===== src/rtl/uart_rx_ext_if.sv =====
// uart_rx_ext_if -- receive-side word handshake between the UART receiver and
// its consumer.
//   o_data        received word, LSB first on the line
//   o_valid       word and status flags are valid
//   i_ready       consumer accepts the word (handshake = o_valid && i_ready)
//   o_parity_err  per-word parity error
//   o_frame_err   per-word framing error (any stop bit low, or break)
//   o_break       per-word break (all-zero frame)
//   o_overrun     sticky: a completed frame was dropped
//   o_busy        receiver is inside a frame
interface uart_rx_ext_if #(
  parameter int N_DATA = 8
);
  logic [N_DATA-1:0] o_data;
  logic              o_valid;
  logic              i_ready;
  logic              o_parity_err;
  logic              o_frame_err;
  logic              o_break;
  logic              o_overrun;
  logic              o_busy;

  modport master (
    output o_data, o_valid, o_parity_err, o_frame_err, o_break, o_overrun, o_busy,
    input  i_ready
  );

  modport slave (
    input  o_data, o_valid, o_parity_err, o_frame_err, o_break, o_overrun, o_busy,
    output i_ready
  );
endinterface


===== src/rtl/uart_rx_ext.sv =====
// uart_rx_ext -- oversampling UART receiver with parity, multi-stop, break
// detection and a one-word holding register with overrun reporting.
//   i_clock    single clock, rising edge
//   i_reset_n  asynchronous active-low reset
//   i_data     serial line, idle high, asynchronous to i_clock
//   i_valid    oversample tick enable (OVERSAMPLE ticks per bit)
//   bus        word/status handshake (uart_rx_ext_if.master)
module uart_rx_ext #(
  parameter int N_DATA      = 8,
  parameter int PARITY_MODE = 0,   // 0 none, 1 even, 2 odd
  parameter int M_STOP      = 1,
  parameter int OVERSAMPLE  = 16
) (
  input  logic           i_clock,
  input  logic           i_reset_n,
  input  logic           i_data,
  input  logic           i_valid,
  uart_rx_ext_if.master  bus
);

  typedef enum logic [2:0] {S_IDLE, S_START, S_DATA, S_PARITY, S_STOP} state_t;

  localparam int TW = $clog2(OVERSAMPLE);
  localparam logic [TW-1:0] T_S0  = TW'(OVERSAMPLE/2 - 1);
  localparam logic [TW-1:0] T_S1  = TW'(OVERSAMPLE/2);
  localparam logic [TW-1:0] T_DEC = TW'(OVERSAMPLE/2 + 1);

  logic              sync1_q, sync2_q;
  state_t            state_q, state_d;
  logic [TW-1:0]     tick_q, tick_d;
  logic [3:0]        bit_q, bit_d;
  logic [N_DATA-1:0] shift_q, shift_d;
  logic [1:0]        samp_q, samp_d;
  logic              par_q, par_d;
  logic              stop0_q, stop0_d;   // value of the first stop bit
  logic              sbad_q, sbad_d;     // some stop bit seen low so far
  logic [N_DATA-1:0] data_q, data_d;
  logic              valid_q, valid_d;
  logic              perr_q, perr_d;
  logic              fe_q, fe_d;
  logic              brk_q, brk_d;
  logic              ovr_q, ovr_d;
  logic              busy_q, busy_d;

  logic              rxd, maj, done, hs, first_stop, stop_bad, brk_w, pxor;
  logic [TW-1:0]     tick_nx;

  assign rxd = sync2_q;

  always_comb begin
    state_d = state_q;
    tick_d  = tick_q;
    bit_d   = bit_q;
    shift_d = shift_q;
    samp_d  = samp_q;
    par_d   = par_q;
    stop0_d = stop0_q;
    sbad_d  = sbad_q;
    data_d  = data_q;
    valid_d = valid_q;
    perr_d  = perr_q;
    fe_d    = fe_q;
    brk_d   = brk_q;
    ovr_d   = ovr_q;
    done    = 1'b0;

    // Tick index of the current i_valid cycle; natural wrap marks bit edges.
    tick_nx    = tick_q + 1'b1;
    maj        = (samp_q[0] & samp_q[1]) | (samp_q[0] & rxd) | (samp_q[1] & rxd);
    first_stop = (bit_q == 4'd0) ? maj : stop0_q;
    stop_bad   = sbad_q | ~maj;
    brk_w      = (shift_q == '0) && ((PARITY_MODE == 0) || !par_q) && !first_stop;
    pxor       = (^shift_q) ^ par_q;

    if (i_valid) begin
      if (state_q == S_IDLE) begin
        if (!rxd) begin
          state_d = S_START;
          tick_d  = '0;
          sbad_d  = 1'b0;
        end
      end else begin
        tick_d = tick_nx;
        if (tick_nx == T_S0) samp_d[0] = rxd;
        if (tick_nx == T_S1) samp_d[1] = rxd;
        case (state_q)
          S_START: begin
            if (tick_nx == T_DEC && maj) state_d = S_IDLE;   // false start
            else if (tick_nx == '0) begin
              state_d = S_DATA;
              bit_d   = '0;
            end
          end
          S_DATA: begin
            if (tick_nx == T_DEC) begin
              shift_d = {maj, shift_q[N_DATA-1:1]};
              bit_d   = bit_q + 4'd1;
            end else if (tick_nx == '0 && bit_q == 4'(N_DATA)) begin
              bit_d   = '0;
              state_d = (PARITY_MODE != 0) ? S_PARITY : S_STOP;
            end
          end
          S_PARITY: begin
            if (tick_nx == T_DEC) par_d = maj;
            else if (tick_nx == '0) state_d = S_STOP;
          end
          S_STOP: begin
            if (tick_nx == T_DEC) begin
              stop0_d = first_stop;
              sbad_d  = stop_bad;
              bit_d   = bit_q + 4'd1;
              // Leave mid-bit so the next start edge can be caught early.
              if (bit_q == 4'(M_STOP - 1)) begin
                done    = 1'b1;
                state_d = S_IDLE;
                bit_d   = '0;
              end
            end
          end
          default: state_d = S_IDLE;
        endcase
      end
    end

    hs = valid_q && bus.i_ready;
    if (hs) begin
      valid_d = 1'b0;
      ovr_d   = 1'b0;
    end
    if (done) begin
      if (valid_q && !bus.i_ready) begin
        ovr_d = 1'b1;                 // held word wins, new frame dropped
      end else begin
        data_d  = shift_q;
        valid_d = 1'b1;
        perr_d  = (PARITY_MODE == 1) ? pxor : (PARITY_MODE == 2) ? ~pxor : 1'b0;
        brk_d   = brk_w;
        fe_d    = stop_bad | brk_w;
      end
    end

    busy_d = (state_d != S_IDLE);
  end

  always_ff @(posedge i_clock or negedge i_reset_n) begin
    if (!i_reset_n) begin
      sync1_q <= 1'b1;
      sync2_q <= 1'b1;
      state_q <= S_IDLE;
      tick_q  <= '0;
      bit_q   <= '0;
      shift_q <= '0;
      samp_q  <= '0;
      par_q   <= 1'b0;
      stop0_q <= 1'b0;
      sbad_q  <= 1'b0;
      data_q  <= '0;
      valid_q <= 1'b0;
      perr_q  <= 1'b0;
      fe_q    <= 1'b0;
      brk_q   <= 1'b0;
      ovr_q   <= 1'b0;
      busy_q  <= 1'b0;
    end else begin
      sync1_q <= i_data;
      sync2_q <= sync1_q;
      state_q <= state_d;
      tick_q  <= tick_d;
      bit_q   <= bit_d;
      shift_q <= shift_d;
      samp_q  <= samp_d;
      par_q   <= par_d;
      stop0_q <= stop0_d;
      sbad_q  <= sbad_d;
      data_q  <= data_d;
      valid_q <= valid_d;
      perr_q  <= perr_d;
      fe_q    <= fe_d;
      brk_q   <= brk_d;
      ovr_q   <= ovr_d;
      busy_q  <= busy_d;
    end
  end

  assign bus.o_data       = data_q;
  assign bus.o_valid      = valid_q;
  assign bus.o_parity_err = perr_q;
  assign bus.o_frame_err  = fe_q;
  assign bus.o_break      = brk_q;
  assign bus.o_overrun    = ovr_q;
  assign bus.o_busy       = busy_q;

endmodule


===== src/flat_wrapper.sv =====
// flat-port wrapper written by rule: the top's interface ports become plain ports
module uart_rx_ext_flat 
#(
  parameter int N_DATA      = 8,
  parameter int PARITY_MODE = 0,                           
  parameter int M_STOP      = 1,
  parameter int OVERSAMPLE  = 16
)
  (i_clock, i_reset_n, i_data, i_valid, bus_o_data, bus_o_valid, bus_o_parity_err, bus_o_frame_err, bus_o_break, bus_o_overrun, bus_o_busy, bus_i_ready);
  uart_rx_ext_if #(.N_DATA(N_DATA)) bus_i ();
  input  logic i_clock;
  input  logic i_reset_n;
  input  logic i_data;
  input  logic i_valid;
  output wire logic [$bits(bus_i.o_data)-1:0] bus_o_data;
  output wire logic [$bits(bus_i.o_valid)-1:0] bus_o_valid;
  output wire logic [$bits(bus_i.o_parity_err)-1:0] bus_o_parity_err;
  output wire logic [$bits(bus_i.o_frame_err)-1:0] bus_o_frame_err;
  output wire logic [$bits(bus_i.o_break)-1:0] bus_o_break;
  output wire logic [$bits(bus_i.o_overrun)-1:0] bus_o_overrun;
  output wire logic [$bits(bus_i.o_busy)-1:0] bus_o_busy;
  input wire logic [$bits(bus_i.i_ready)-1:0] bus_i_ready;
  assign bus_o_data = bus_i.o_data;
  assign bus_o_valid = bus_i.o_valid;
  assign bus_o_parity_err = bus_i.o_parity_err;
  assign bus_o_frame_err = bus_i.o_frame_err;
  assign bus_o_break = bus_i.o_break;
  assign bus_o_overrun = bus_i.o_overrun;
  assign bus_o_busy = bus_i.o_busy;
  assign bus_i.i_ready = bus_i_ready;
  uart_rx_ext #(.N_DATA(N_DATA), .PARITY_MODE(PARITY_MODE), .M_STOP(M_STOP), .OVERSAMPLE(OVERSAMPLE)) u_core (.i_clock(i_clock), .i_reset_n(i_reset_n), .i_data(i_data), .i_valid(i_valid), .bus(bus_i));
endmodule

===== config.mk =====
export PLATFORM = asap7
export DESIGN_NAME = uart_rx_ext_flat
export DESIGN_NICKNAME = d
export VERILOG_FILES = /design/src/rtl/uart_rx_ext_if.sv /design/src/rtl/uart_rx_ext.sv /design/src/flat_wrapper.sv
export SDC_FILE = /design/constraint.sdc
export NUM_CORES = 1
export LEC_CHECK = 0
export BUFFER_PORTS_ARGS = -buffer_cell BUFx2_ASAP7_75t_R
export CAP_MARGIN = 20
export CORE_MARGIN = 1.5
export CORE_UTILIZATION = 50
export CORNER = BC
export CTS_BUF_LIST = BUFx8_ASAP7_75t_R BUFx16f_ASAP7_75t_R
export CTS_CLUSTER_DIAMETER = 50
export DETAILED_ROUTE_END_ITERATION = 12
export GPL_ROUTABILITY_DRIVEN = 0
export GPL_TIMING_DRIVEN = 0
export PLACE_DENSITY_LB_ADDON = 0.2
export SYNTH_ARGS = -nofsm -noshare
export SYNTH_HDL_FRONTEND = slang
export SYNTH_SLANG_ARGS = --single-unit

===== constraint.sdc =====
# times in ps, capacitances in fF
create_clock -name i_clock -period 280 [get_ports i_clock]
set_clock_uncertainty 20 [all_clocks]
set_input_delay 28 -clock i_clock [delete_from_list [all_inputs] [get_ports i_clock]]
set_output_delay 28 -clock i_clock [all_outputs]
set_load 3 [all_outputs]

===== asap7_excerpts/config.mk =====
# Some lines of asap7/config.mk
# The design's config.mk overrides what is set with ?=.
export DONT_USE_CELLS          = *x1p*_ASAP7* *xp*_ASAP7*
export DONT_USE_CELLS          += SDF* ICG*
export IO_PLACER_H             ?= M4
export IO_PLACER_V             ?= M5
export PLACE_DENSITY ?= 0.60
export MIN_ROUTING_LAYER       ?= M2
export MIN_CLK_ROUTING_LAYER   ?= M4
export MAX_ROUTING_LAYER       ?= M7

===== asap7_excerpts/tech.lef =====
# Some lines of asap7/lef/asap7_tech_1x_201209.lef
LAYER M1
  TYPE ROUTING ;
  DIRECTION VERTICAL ;
  PITCH 0.036 ;
  WIDTH 0.018 ;
END M1
LAYER M2
  TYPE ROUTING ;
  DIRECTION HORIZONTAL ;
  WIDTH 0.018 ;
  PITCH 0.045 0.036 ;
END M2
LAYER M3
  TYPE ROUTING ;
  DIRECTION VERTICAL ;
  PITCH 0.036 ;
  WIDTH 0.018 ;
END M3
LAYER M4
  TYPE ROUTING ;
  DIRECTION HORIZONTAL ;
  PITCH 0.048 ;
  WIDTH 0.024 ;
END M4
LAYER M5
  TYPE ROUTING ;
  DIRECTION VERTICAL ;
  PITCH 0.048 ;
  WIDTH 0.024 ;
END M5
LAYER M6
  TYPE ROUTING ;
  DIRECTION HORIZONTAL ;
  PITCH 0.064 ;
  WIDTH 0.032 ;
END M6
LAYER M7
  TYPE ROUTING ;
  DIRECTION VERTICAL ;
  PITCH 0.064 ;
  WIDTH 0.032 ;
  TYPE ROUTING ;
  DIRECTION VERTICAL ;
END M7
# Some lines of asap7/lef/asap7sc7p5t_28_R_1x_220121a.lef
SITE asap7sc7p5t
  CLASS CORE ;
  SIZE 0.054 BY 0.270 ;
END asap7sc7p5t

===== asap7_excerpts/setRC.tcl =====
# Some lines of asap7/setRC.tcl
# Resistance in kohm and capacitance in fF, per um of wire. Final timing uses extracted values instead.
set_layer_rc -layer M2 -resistance 4.62311E-02 -capacitance 1.84542E-01
set_layer_rc -layer M3 -resistance 3.63251E-02 -capacitance 1.53955E-01
set_layer_rc -layer M4 -resistance 2.03083E-02 -capacitance 1.89434E-01
set_layer_rc -layer M5 -resistance 1.93005E-02 -capacitance 1.71593E-01
set_layer_rc -layer M6 -resistance 1.18619E-02 -capacitance 1.76146E-01
set_layer_rc -layer M7 -resistance 1.25311E-02 -capacitance 1.47030E-01
set_wire_rc -signal -resistance 3.23151E-02 -capacitance 1.73323E-01
set_wire_rc -clock -resistance 5.13971E-02 -capacitance 1.44549E-01

===== asap7_excerpts/cells.lib =====
/* Parts of the Liberty data used for synthesis and timing (excerpt, values as in the source). It
   holds, for a selection of cell families, the type with the most total area after synthesis of run
   1. It also covers part of the worst setup path after layout of run 1. Some of that path's arcs
   have their delay table, in full. The other tables are samples, cut to their first index points.
   All files have the units and conditions of the first. Other cells, attributes and tables are
   omitted. */
/* asap7/lib/NLDM/asap7sc7p5t_AO_RVT_FF_nldm_211120.lib.gz */
library (asap7sc7p5t_AO_RVT_FF_nldm_211120) {
  delay_model : table_lookup;
  capacitive_load_unit (1,ff);
  leakage_power_unit : "1pW";
  time_unit : "1ps";
  voltage_unit : "1V";
  input_threshold_pct_fall : 50;
  input_threshold_pct_rise : 50;
  nom_temperature : 0;
  nom_voltage : 0.77;
  output_threshold_pct_fall : 50;
  output_threshold_pct_rise : 50;
  slew_lower_threshold_pct_fall : 10;
  slew_lower_threshold_pct_rise : 10;
  slew_upper_threshold_pct_fall : 90;
  slew_upper_threshold_pct_rise : 90;
  operating_conditions (PVT_0P77V_0C) {
    process : 1;
    temperature : 0;
    voltage : 0.77;
  }
  cell (AOI21x1_ASAP7_75t_R) {
    area : 0.11664;
    leakage_power () {
      value : 80.7926;
    }
    pin (Y) {
      direction : output;
      function : "(!A1 * !B) + (!A2 * !B)";
    }
    pin (A1) {
      direction : input;
      capacitance : 1.23979;
    }
    pin (A2) {
      direction : input;
      capacitance : 1.08977;
    }
    pin (B) {
      direction : input;
      capacitance : 1.24162;
    }
  }
}
/* asap7/lib/NLDM/asap7sc7p5t_INVBUF_RVT_FF_nldm_220122.lib.gz */
library (asap7sc7p5t_INVBUF_RVT_FF_nldm_211120) {
  lu_table_template (delay_template_7x7_x1) {
    variable_1 : input_net_transition;
    variable_2 : total_output_net_capacitance;
  }
  cell (BUFx2_ASAP7_75t_R) {
    area : 0.0729;
    pin (Y) {
      direction : output;
      function : "A";
      timing () {
        related_pin : "A";
        timing_sense : positive_unate;
        timing_type : combinational;
        cell_rise (delay_template_7x7_x1) {
          index_1 ("5, 10, 20, 40, 80, 160, 320");
          index_2 ("1.44, 2.88, 5.76, 11.52, 23.04, 46.08, 92.16");
          values ( \
            "12.833, 15.1458, 19.2469, 27.0069, 42.2618, 72.6543, 133.354", \
            "14.375, 16.6819, 20.7855, 28.5441, 43.7948, 74.1835, 134.892", \
            "17.1077, 19.4002, 23.4934, 31.2509, 46.5124, 76.8973, 137.61", \
            "20.8177, 23.184, 27.2907, 35.1222, 50.3904, 80.7705, 141.482", \
            "25.6039, 28.1015, 32.3042, 40.0777, 55.4388, 85.8452, 146.558", \
            "31.6728, 34.398, 38.8072, 46.5747, 61.8341, 92.0182, 152.527", \
            "38.4882, 41.6179, 46.4592, 54.3858, 69.8277, 100.137, 160.306" \
          );
        }
      }
    }
    pin (A) {
      direction : input;
      capacitance : 0.577042;
    }
  }
  cell (INVx1_ASAP7_75t_R) {
    area : 0.04374;
    leakage_power () {
      value : 32.6162;
    }
    pin (Y) {
      direction : output;
      function : "!A";
    }
    pin (A) {
      direction : input;
      capacitance : 0.683716;
    }
  }
}
/* asap7/lib/NLDM/asap7sc7p5t_OA_RVT_FF_nldm_211120.lib.gz */
library (asap7sc7p5t_OA_RVT_FF_nldm_211120) {
  power_lut_template (power_template_7x7_x1) {
    variable_1 : input_transition_time;
    variable_2 : total_output_net_capacitance;
  }
  cell (OA21x2_ASAP7_75t_R) {
    area : 0.10206;
    leakage_power () {
      value : 118.393;
    }
    pin (Y) {
      direction : output;
      function : "(A1 * B) + (A2 * B)";
      internal_power () {
        related_pin : "B";
        when : "(!A1 * A2)";
        rise_power (power_template_7x7_x1) {
          index_1 ("5, 10, 20");
          index_2 ("1.44, 2.88, 5.76");
          values ( \
            "0.2211, 0.231332, 0.242734", \
            "0.215092, 0.224645, 0.236653", \
            "0.210249, 0.217085, 0.221296" \
          );
        }
      }
    }
    pin (A1) {
      direction : input;
      capacitance : 0.618357;
    }
    pin (A2) {
      direction : input;
      capacitance : 0.64849;
    }
    pin (B) {
      direction : input;
      capacitance : 0.636321;
    }
  }
}
/* asap7/lib/NLDM/asap7sc7p5t_SIMPLE_RVT_FF_nldm_211120.lib.gz */
library (asap7sc7p5t_SIMPLE_RVT_FF_nldm_250407) {
  lu_table_template (delay_template_7x7) {
    variable_1 : input_net_transition;
    variable_2 : total_output_net_capacitance;
  }
  cell (AND4x1_ASAP7_75t_R) {
    area : 0.10206;
    pin (Y) {
      direction : output;
      function : "(A * B * C * D)";
      timing () {
        related_pin : "D";
        timing_sense : positive_unate;
        timing_type : combinational;
        cell_rise (delay_template_7x7) {
          index_1 ("5, 10, 20, 40, 80, 160, 320");
          index_2 ("0.72, 1.44, 2.88, 5.76, 11.52, 23.04, 46.08");
          values ( \
            "21.5407, 24.4278, 29.2699, 37.665, 53.196, 83.5155, 143.911", \
            "22.1376, 25.022, 29.858, 38.2563, 53.791, 84.1086, 144.489", \
            "23.1777, 26.0617, 30.894, 39.2961, 54.8279, 85.1505, 145.556", \
            "24.6138, 27.5692, 32.4811, 40.9674, 56.5559, 86.8762, 147.269", \
            "26.7493, 29.7651, 34.758, 43.3363, 59.0565, 89.5232, 149.919", \
            "29.9204, 33.1069, 38.3001, 47.0652, 62.9146, 93.4259, 153.977", \
            "34.1975, 37.717, 43.3561, 52.6223, 68.9572, 99.7136, 160.329" \
          );
        }
      }
    }
    pin (A) {
      direction : input;
      capacitance : 0.65759;
    }
    pin (B) {
      direction : input;
      capacitance : 0.613859;
    }
    pin (C) {
      direction : input;
      capacitance : 0.612111;
    }
    pin (D) {
      direction : input;
      capacitance : 0.630056;
    }
  }
  cell (NAND2x1_ASAP7_75t_R) {
    area : 0.08748;
    cell_leakage_power : 73.0228;
    leakage_power () {
      value : 73.0228;
    }
    pin (Y) {
      direction : output;
      function : "(!A) + (!B)";
    }
    pin (A) {
      direction : input;
      capacitance : 1.07898;
    }
    pin (B) {
      direction : input;
      capacitance : 1.08055;
    }
  }
}
/* asap7/lib/NLDM/asap7sc7p5t_SEQ_RVT_FF_nldm_220123.lib */
library (asap7sc7p5t_SEQ_RVT_FF_nldm_220123) {
  lu_table_template (delay_template_7x7) {
    variable_1 : input_net_transition;
    variable_2 : total_output_net_capacitance;
  }
  power_lut_template (passive_power_template_7x1) {
    variable_1 : input_transition_time;
  }
  cell (DFFASRHQNx1_ASAP7_75t_R) {
    area : 0.37908;
    leakage_power () {
      value : 190.671;
    }
    pin (QN) {
      direction : output;
      function : "IQN";
      timing () {
        related_pin : "CLK";
        timing_sense : non_unate;
        timing_type : rising_edge;
        cell_fall (delay_template_7x7) {
          index_1 ("5, 10, 20, 40, 80, 160, 320");
          index_2 ("0.72, 1.44, 2.88, 5.76, 11.52, 23.04, 46.08");
          values ( \
            "36.5224, 40.4407, 46.7566, 56.3899, 71.9257, 99.6584, 153.253", \
            "38.0546, 41.9779, 48.2945, 57.9249, 73.4601, 101.169, 154.744", \
            "40.8568, 44.7739, 51.0991, 60.73, 76.2625, 103.966, 157.508", \
            "45.0069, 48.9207, 55.2367, 64.8754, 80.4174, 108.155, 161.747", \
            "50.5199, 54.4289, 60.7485, 70.3828, 85.9414, 113.695, 167.257", \
            "57.7569, 61.6462, 67.9493, 77.5765, 93.1119, 120.851, 174.49", \
            "66.8251, 70.6945, 76.9778, 86.5942, 102.135, 129.85, 183.41" \
          );
        }
      }
    }
    pin (CLK) {
      direction : input;
      capacitance : 0.503152;
      internal_power () {
        when : "(!D * !RESETN * !SETN * !QN)";
        rise_power (passive_power_template_7x1) {
          index_1 ("5, 10");
          values ( \
            "0.3345, 0.32966" \
          );
        }
      }
    }
    pin (D) {
      direction : input;
      capacitance : 0.623429;
    }
    pin (RESETN) {
      direction : input;
      capacitance : 0.802909;
    }
    pin (SETN) {
      direction : input;
      capacitance : 1.16446;
    }
    ff (IQN,IQNN) {
      clear : "!SETN";
      clocked_on : "CLK";
      next_state : "!D";
      preset : "!RESETN";
    }
  }
}

The excerpt's cells in the synthesized netlist of run 1
{ "synth_cells_by_type": {"columns": ["cell", "count", "area_um2"], "rows": [
  ["DFFASRHQNx1", 38, 14.405],
  ["OA21x2", 20, 2.041],
  ["NAND2x1", 19, 1.662],
  ["AOI21x1", 13, 1.516],
  ["INVx1", 30, 1.312],
  ["AND4x1", 7, 0.714],
  ["BUFx2", 7, 0.510],
  ["other types (25)", 81, 8.252],
  ["total", 215, 30.414]
]} }

Worst setup path after layout of run 1, arc by arc
Extracted parasitics: loads include the wires, and delays are computed at the effective capacitance, not at the whole load.
{ "layout_path_start": {"path_type": "reg2reg", "launch_clock_arrival_ps": 35.9} }
{ "layout_path_arcs": {"columns": ["cell", "pins", "edges", "wire_delay_in_ps", "in_slew_ps", "load_fF", "arc_delay_ps"], "rows": [
  ["DFFASRHQNx1", "CLK to QN", "rise to fall", 0.0, 11.8, 5.39, 56.9],
  ["INVx1", "A to Y", "fall to rise", 0.7, 40.6, 2.10, 18.2],
  ["AND4x1", "D to Y", "rise to rise", 0.1, 22.8, 3.04, 31.4],
  ["AND5x1", "B to Y", "rise to rise", 0.4, 24.9, 9.09, 52.7],
  ["BUFx2", "A to Y", "rise to rise", 1.8, 63.7, 8.13, 33.2],
  ["OA21x2", "A2 to Y", "rise to rise", 0.4, 28.8, 0.73, 19.7]
]} }
{ "layout_path_end": {"arrival_ps": 251.5, "required_ps": 282.4, "slack_ps": 30.9} }

==> results of run 1 <==
final cells by class:
| type | instances | area (sq um) | area share, % |
|---|---|---|---|
| plain buffers | 12 | 1.04 | 2.83 |
| clock buffers | 6 | 1.05 | 2.87 |
| clock inverters | 2 | 0.146 | 0.399 |
| inverters | 30 | 1.31 | 3.59 |
| multi-input cells | 133 | 13.6 | 37.2 |
| flip-flops and latches | 38 | 14.4 | 39.4 |
| well taps | 56 | 1.63 | 4.47 |
| tie cells | 39 | 1.71 | 4.67 |
| repair buffers | 23 | 1.68 | 4.59 |
through the flow:
| step | std cells | utilization, % |
|---|---|---|
| after floorplan | 252 | - |
| after global placement | 325 | 59.4 |
| after CTS | 339 | 62.2 |
| after global routing | 339 | 62.2 |
| after detailed placement | 325 | 59.4 |
| final | 339 | 62.2 |
report_power, final:
part	switching, uW	internal [uW]
sequential	41.2	276
clock	73.2	100
combinational	262	216
per-layer routing:
layer  part of all wire (%)  wire [microns]  up-vias  GRT usage [%]
M5                      2.1              11        0           1.58
M3                       49             253      103           11.1
M1                        -               -      822              -
M7                        0               0        -              0
M4                      8.0              41       15           1.81
M2                       40             205     1130           12.7
M6                        0               0        0              0
worst max-delay path, stage by stage, from the launching register on:
cell and delay (ps):
DFFASRHQNx1 57, INVx1 18, AND4x1 31, AND5x1 53, BUFx2 33, OA21x2 20
registers in the layout, indices dropped and copies added, names as in the netlist:
| name | flops |
|---|---|
| u_core.bit_q | 4 |
| u_core.bus.o_break | 1 |
| u_core.bus.o_busy | 1 |
| u_core.bus.o_data | 8 |
| u_core.bus.o_frame_err | 1 |
| u_core.bus.o_overrun | 1 |
| u_core.bus.o_valid | 1 |
| u_core.rxd | 1 |
| u_core.samp_q | 2 |
| u_core.sbad_q | 1 |
| u_core.shift_q | 8 |
| u_core.state_q | 3 |
| u_core.stop0_q | 1 |
| u_core.sync1_q | 1 |
| u_core.tick_q | 4 |
cells by family after synthesis:
group / Yosys count
simple gates: 75
compound gates: 56
buf+inv: 42
flops: 38
other cells: 2
xor+xnor: 1
fa+ha+maj: 1
placed cells by master (no fill, tap or decap), types with 2 or more instances in the layout:
master,instances
DFFASRHQNx1,38
TIEHIx1,38
INVx1,30
BUFx2,30
OA21x2,20
NAND2x1,19
AOI21x1,13
AND2x2,11
AO21x1,10
OR3x1,8
AND4x1,7
NOR2x1,7
AND3x1,7
BUFx8,6
OR2x2,4
OR5x1,4
BUFx3,3
OR4x1,3
AO221x1,3
OAI21x1,3
NAND3x1,2
AO32x1,2
AOI211x1,2
AND5x1,2
worst paths after layout:
check / startpoint / endpoint / slack (ps) / cells past startpoint
hold reg to reg: u_core.sync1_q / u_core.rxd / 12 / 1
setup / recovery: u_core.tick_q[3] / u_core.bus.o_data[5] / 31 / 5
min in group i_clock: bus_i_ready / u_core.bus.o_overrun / 3 / 4
setup reg to reg: u_core.tick_q[3] / u_core.bus.o_data[5] / 31 / 5
hold / removal: i_reset_n / u_core.bus.o_data[0] / 3 / 2
max in group asynchronous: i_reset_n / u_core.sync1_q / 178 / 2
==> results_dict.tcl, run 1 <==
set metrics [dict create \
    status "completed" \
    seq_area_frac_synth_pct 47.4 \
    total_power_uw 968 \
    grt_overflow 0 \
    grt_pass1_vias 1857 \
    post_drt_wl_per_cell_microns 1.51 \
    synth_top_area_share_pct 47.4 \
    numClockSinks 38 \
    synth.most_common_cell "DFFASRHQNx1" \
    start_kind "register" \
    syn_to_final_growth_pct 20.1 \
    ant_nets 0 \
    ios 19 \
    cp_data_arrival_time_ps 251 \
    core-area_sq_um 58.8 \
    fp-row-count 28 \
    synth_commonest_cells "38 x DFFASRHQNx1, 30 x INVx1, 20 x OA21x2" \
    fin_nets 287 \
    slew_violations 0 \
    synth_comb_area_leader "simple AND/OR/NAND/NOR gates" \
    setup_viol 0 \
    finalInstanceArea_sq_um 36.5 \
    ys.flop_type "DFFASRHQNx1" \
    whs_ps 2.79 \
    synth.distinct_cells 32 \
    post_cts.repair.setup_buffers 0 \
    synth_top_cell_by_area "DFFASRHQNx1" \
    tritoncts "done" \
    drcViolationCount 0 \
    drv_cap 0 \
    dieArea_sq_um 117 \
    syn_inst 215 \
    io_buffers 17 \
    fillerInstances 337 \
    yosys.area_share.simple_pct 23.3 \
    clock_path_buffers 2 \
    die_y_microns 10.8 \
    timing.max_slew.rel_slack_pct 58.4 \
    htree_num_levels 2 \
    tightestPinTransition_ps 133 \
    finalCritPeriodShare_pct 88.9 \
    antennaDiodeCount 0 \
    irDropWorstVdd_mv 4.96 \
    drive_gt1_share_pct 29.0 \
    grt_usage_pct 5.59 \
    root_buffer "BUFx8" \
    ctsHoldBuffers 6 \
    vias 2070 \
    hpwl_microns 383 \
    layout_setup_ws_ps 30.9 \
    grt_pass1_wl_microns 831 \
    synthArstFlopShare_pct 100 \
    place_area_sq_um 34.9 \
    netlist_area_sq_um 30.4 \
    endpoint_kind "register" \
    routed_wirelength_microns 512 \
    cp_data_required_time_ps 282 \
    post-place-ws_ps 33.1 \
    synth-compound-area-share_pct 20.4 \
    yosysWarningCount 1 \
    crit_fanout 10 \
    p_per_area_nw_per_um2 26500 \
    hold_path.class "input pin to async pin" \
    synthTopCellsByArea "DFFASRHQNx1 47%, OA21x2 6.7%, NAND2x1 5.5%" \
    cts_buffers 5 \
    grt_max_degree 39 \
    rsz0062_at_grt "no" \
    finalHoldViolCount 0 \
    drt_iter0_drc 31 \
    synth-adder-area-share_pct 0.431 \
    dieWidth_microns 10.8 \
    firstDrtPassIters 3 \
    ys_seq_elements 38 \
    syn_area_per_cell_sq_um 0.141 \
    critPathKind "register to register" \
    insertion_delay_ps 37 \
    ctsResizeCount 0 \
    post-route-min-period_ps 249 \
    vias_per_cell 6.11 \
    p_leak_uw 0.0181 \
    start_util_pct 51.7 \
    fin_setup_tns_ps 0 \
    synth_xor_area_share_pct 0.527 \
    fmax_mhz 4020 \
    clk_pin_slew_ps 12 \
]
(Power assumes the default switching activity.)
==> run 2: changes to the inputs <==
CORE_ASPECT_RATIO = 1.1   (was unset)
clock period = 310 ps   (was 280 ps; I/O delays follow)
==> run 2 against run 1 <==
Effect of this change:
- first-iteration DRC count is 94% higher
- hold slack better by 2.7 ps
- worst setup slack better by 30 ps
- fmax is 0.12% higher
- global-route usage is 0.076 points lower
- largest power group unchanged
==> results_dict.tcl, run 2 (same netlist as run 1, synthesis figures left out) <==
set metrics [dict create \
    start_kind "register" \
    root_buffer "BUFx8" \
    place_area_sq_um 35.0 \
    numClockSinks 38 \
    final_cell_mix "38 x DFFASRHQNx1, 38 x TIEHIx1, 30 x INVx1, 30 x BUFx2, 20 x OA21x2" \
    finalCritPeriodShare_pct 80.2 \
    ios 19 \
    grt_pass1_wl_microns 848 \
    vias_per_cell 6.07 \
    htree_num_levels 2 \
    rsz0062_at_grt "no" \
    crit_buf_inv 2 \
    dieArea_sq_um 117 \
    instances_no_fill 341 \
    vias 2069 \
    die_y_microns 11.2 \
    crit_fanout 10 \
    clock_path_buffers 2 \
    fin_nets 287 \
    tightestPinTransition_ps 128 \
    grt_max_degree 39 \
    fin_setup_tns_ps 0 \
    status "completed" \
    io_buffers 17 \
    cp_cell_sequence "INVx1 > AND4x1 > AND5x1 > BUFx2 > OA21x2" \
    critPathKind "register to register" \
    drive_gt1_share_pct 29.0 \
    dieWidth_microns 10.4 \
    start_util_pct 52.5 \
    timing.max_slew.rel_slack_pct 60.1 \
    fillerInstances 332 \
    firstDrtPassIters 4 \
    placed_cells 327 \
    setup_viol 0 \
    whs_ps 5.53 \
    slew_violations 0 \
    post-place-ws_ps 64.3 \
    routed_wirelength_microns 499 \
    finalHoldViolCount 0 \
    slowest_stage "DFFASRHQNx1" \
    tritoncts "done" \
    endpoint_kind "register" \
    grt_usage_pct 5.51 \
    ant_nets 0 \
    core-area_sq_um 57.9 \
    cts_buffers 5 \
    clk_pin_slew_ps 11 \
    critPathTopFamily "simple AND/OR/NAND/NOR gates" \
    layout_setup_ws_ps 61.3 \
    post-route-min-period_ps 249 \
    irDropWorstVdd_mv 5.11 \
    post_drt_wl_per_cell_microns 1.46 \
    syn_to_final_growth_pct 20.3 \
    drt_iter0_drc 60 \
    grt_pass1_vias 1914 \
    cp_data_required_time_ps 313 \
    p_leak_uw 0.0181 \
    hpwl_microns 369 \
    insertion_delay_ps 36 \
    fmax_mhz 4020 \
    grt_overflow 0 \
    hold_path.class "input pin to register" \
    cp_data_arrival_time_ps 252 \
    p_per_area_nw_per_um2 23800 \
    fp-row-count 29 \
    finalInstanceArea_sq_um 36.6 \
    drv_cap 0 \
    post_cts.repair.setup_buffers 0 \
    drcViolationCount 0 \
    crit_path_max_incr_delay_ps 57 \
    antennaDiodeCount 0 \
]
## run 2: cell types whose count changed in the layout (fill, tap and decap cells not counted)
cell,previous run,this run
INVx2,1,0
INVx3,0,2
INVx4,1,0
## run 2: tightest hold or removal path, delay by kind of cell
kind / cells / cell delay, ps
AOI/OAI and AO/OA: 1 / 6
buffers and inverters: 3 / 36
## run 2: repair_timing
| item | 4_1_cts | 5_1_grt |
|---|---|---|
| hold buffers | 6 | 0 |
| endpoints found under the hold margin | 14 | 0 |
| gates resized for setup | 0 | 0 |
## run 2: layer usage
layer	GRT usage (%)	up-vias	routed length [microns]
M2	12.2	1151	202
M4	1.44	12	29
M3	11.4	84	255
M1	-	822	-
M5	1.69	0	12
M7	0	-	0
M6	0	0	0
## run 2: where the power goes
part	switching [uW]	internal (uW)
logic	234	195
registers	36.8	249
clock network	64.5	90.6
## run 2: through the flow
| step | utilization, % | total power (uW) |
|---|---|---|
| floorplan | - | 649 |
| global placement | 60.4 | 714 |
| detailed placement | 60.4 | 718 |
| CTS | 63.2 | 875 |
| global route | 63.2 | 903 |
| finish | 63.2 | 870 |
## run 2: worst paths after layout
check / from / end / slack, ps / cells past startpoint
max in group asynchronous: i_reset_n / u_core.rxd / 210 / 2
min in group asynchronous: i_reset_n / u_core.state_q[1] / 7 / 2
min reg2reg: u_core.sync1_q / u_core.rxd / 13 / 1
min: bus_i_ready / u_core.bus.o_overrun / 6 / 4
max: u_core.tick_q[3] / u_core.bus.o_data[2] / 61 / 5
max reg2reg: u_core.tick_q[3] / u_core.bus.o_data[2] / 61 / 5
## run 2: final cells by class
| type | count | area [sq um] | share of cell area [%] |
|---|---|---|---|
| Sequential cell | 38 | 14.4 | 39.4 |
| Multi-Input combinational cell | 133 | 13.6 | 37.1 |
| Tie cell | 39 | 1.71 | 4.66 |
| Tap cell | 58 | 1.69 | 4.62 |
| Timing Repair Buffer | 23 | 1.68 | 4.58 |
| Inverter | 30 | 1.31 | 3.59 |
| Clock buffer | 6 | 1.05 | 2.87 |
| Buffer | 12 | 1.04 | 2.83 |
| Clock inverter | 2 | 0.146 | 0.398 |
==> run 3: changes to the inputs <==
clock period = 240 ps   (was 310 ps; I/O delays follow)
==> run 3 against run 2 <==
Effect of this change:
- the run now ends with hold timing unresolved
- sequential share of layout area is 0.46 points lower
- routed wire length up 1.4%
- non-clock buffer count increased by 3
- sequential cell count did not move
- sequential power up 29%
- cell count increased by 0.88%
- die area stayed put
- global-route usage grew 0.055 points
- power rose by 31%
- critical endpoint is now u_core.shift_q[7]
==> results_dict.tcl, run 3 (same netlist as run 1, synthesis figures left out) <==
set metrics [dict create \
    status "finished, violations left" \
    violations "hold timing" \
    rsz0062_at_grt "no" \
    clkPwrFrac_pct 17.6 \
    sequentialPowerShare_pct 32.3 \
    final_cell_mix "38 x DFFASRHQNx1, 38 x TIEHIx1, 31 x BUFx2" \
    whs_ps -1.56 \
    vias 2117 \
    finalCritPeriodShare_pct 97.1 \
    crit_fanout 10 \
    cp_data_arrival_time_ps 236 \
    firstDrtPassIters 3 \
    endpoint_kind "register" \
    grt_pass1_wl_microns 856 \
    cp_cell_sequence "BUFx2 > NAND2x1 > OR5x1 > OR2x2 > BUFx2 > NAND2x1 > OA21x2" \
    vias_per_cell 6.15 \
    clk_pin_slew_ps 12 \
    drv_cap 0 \
    antennaDiodeCount 0 \
    ios 19 \
    place_area_sq_um 35.0 \
    syn_to_final_growth_pct 21.8 \
    p_int_uw 700 \
    p_per_area_nw_per_um2 30700 \
    grt_usage_pct 5.57 \
    p_leak_uw 0.0184 \
    tightestPinTransition_ps 127 \
    critPathKind "register to register" \
    core-area_sq_um 57.9 \
    htree_num_levels 2 \
    clock_path_buffers 2 \
    p_comb_share_pct 50.1 \
    fp-row-count 29 \
    irDropWorstVdd_mv 6.49 \
    post-route-min-period_ps 233 \
    die_y_microns 11.2 \
    crit_path_max_incr_delay_ps 45 \
    hpwl_microns 369 \
    dieWidth_microns 10.4 \
    routed_wirelength_microns 506 \
    finalHoldViolCount 8 \
    setup_viol 0 \
    grt_pass1_vias 1926 \
    drive_gt1_share_pct 30.4 \
    drt_iter0_drc 66 \
    start_util_pct 52.5 \
    grt_overflow 0 \
    root_buffer "BUFx8" \
    cts_buffers 5 \
    fin_setup_tns_ps 0 \
    total_power_uw 1140 \
    p_switching_uw 438 \
    hold_path.class "input pin to async pin" \
    timing.max_slew.rel_slack_pct 60.2 \
    cp_data_required_time_ps 243 \
    finalInstanceArea_sq_um 37.0 \
    insertion_delay_ps 36 \
    ant_nets 0 \
    slowest_stage "OR5x1" \
    fin_nets 290 \
    dieArea_sq_um 117 \
    drcViolationCount 0 \
    start_kind "register" \
    tritoncts "done" \
    slew_violations 0 \
    post_drt_wl_per_cell_microns 1.47 \
    io_buffers 17 \
    fmax_mhz 4290 \
    numClockSinks 38 \
    p_sw_share_pct 38.5 \
    grt_max_degree 39 \
]
run 3: changes by cell type in the layout (fill, tap and decap cells not counted):
cell and change:
BUFx3 +2, AND5x1 -1, AND5x2 +1, BUFx2 +1
OR4x1 -1, OR4x2 +1
run 3: area by class of cell:
class / instances / area (sq um)
sequential: 38 / 14.4
tap: 58 / 1.69
clock buffer: 6 / 1.05
buffer: 12 / 1.04
fill: 327 / 20.9
clock inverter: 2 / 0.146
inverter: 30 / 1.31
multi-input combinational: 133 / 13.8
timing repair buffer: 26 / 1.92
tie: 39 / 1.71
run 3: repair_timing:
item | in CTS | in global routing
pin swaps | 0 | 1
endpoints found under the hold margin | 40 | 0
setup buffers | 0 | 2
hold buffers | 7 | 0
endpoints found under the setup margin | 8 | 9
gates resized for setup | 1 | 1
run 3: stage by stage:
| step | worst slack (ps) | hold slack (ps) | instances | utilization [%] |
|---|---|---|---|---|
| after floorplan | 8.23 | -21.8 | 252 | - |
| after global placement | -5.48 | 5.05 | 327 | 60.4 |
| after detailed placement | -5.67 | 5.13 | 327 | 60.4 |
| after CTS | 2.72 | 1.25 | 342 | 63.6 |
| after global routing | 2.05 | 2.65 | 344 | 63.9 |
| final | 6.92 | -1.56 | 344 | 63.9 |
run 3: power groups by stage:
stage	clock (uW)	sequential (uW)	combinational [uW]
finish	201	368	570
global route	210	372	598
CTS	204	370	559
detailed placement	0	375	552
global placement	0	374	548
floorplan	0	369	470
run 3: per-layer routing:
layer	vias to the layer above	wire length (microns)	global-route usage (%)
M3	97	260	11.6
M6	0	0	0
M5	0	12	1.69
M2	1178	203	12.2
M7	-	0	0
M4	14	30	1.44
M1	828	-	-
run 3: worst max-delay path, delay by kind of cell (launching register included):
family	cells	cell delay [ps]
simple gates	4	91
buf+inv	2	51
flops	1	38
compound gates	1	17
run 3: worst paths after layout:
path,to,slack [ps],startpoint,cells after the start
worst min-delay path,u_core.state_q[1],-2,i_reset_n,2
min in group i_clock,u_core.sync1_q,3,i_data,4
worst min register to register,u_core.rxd,13,u_core.sync1_q,1
worst max register to register,u_core.shift_q[7],7,u_core.state_q[2],7
max in group asynchronous,u_core.rxd,147,i_reset_n,2
worst max-delay path,u_core.shift_q[7],7,u_core.state_q[2],7
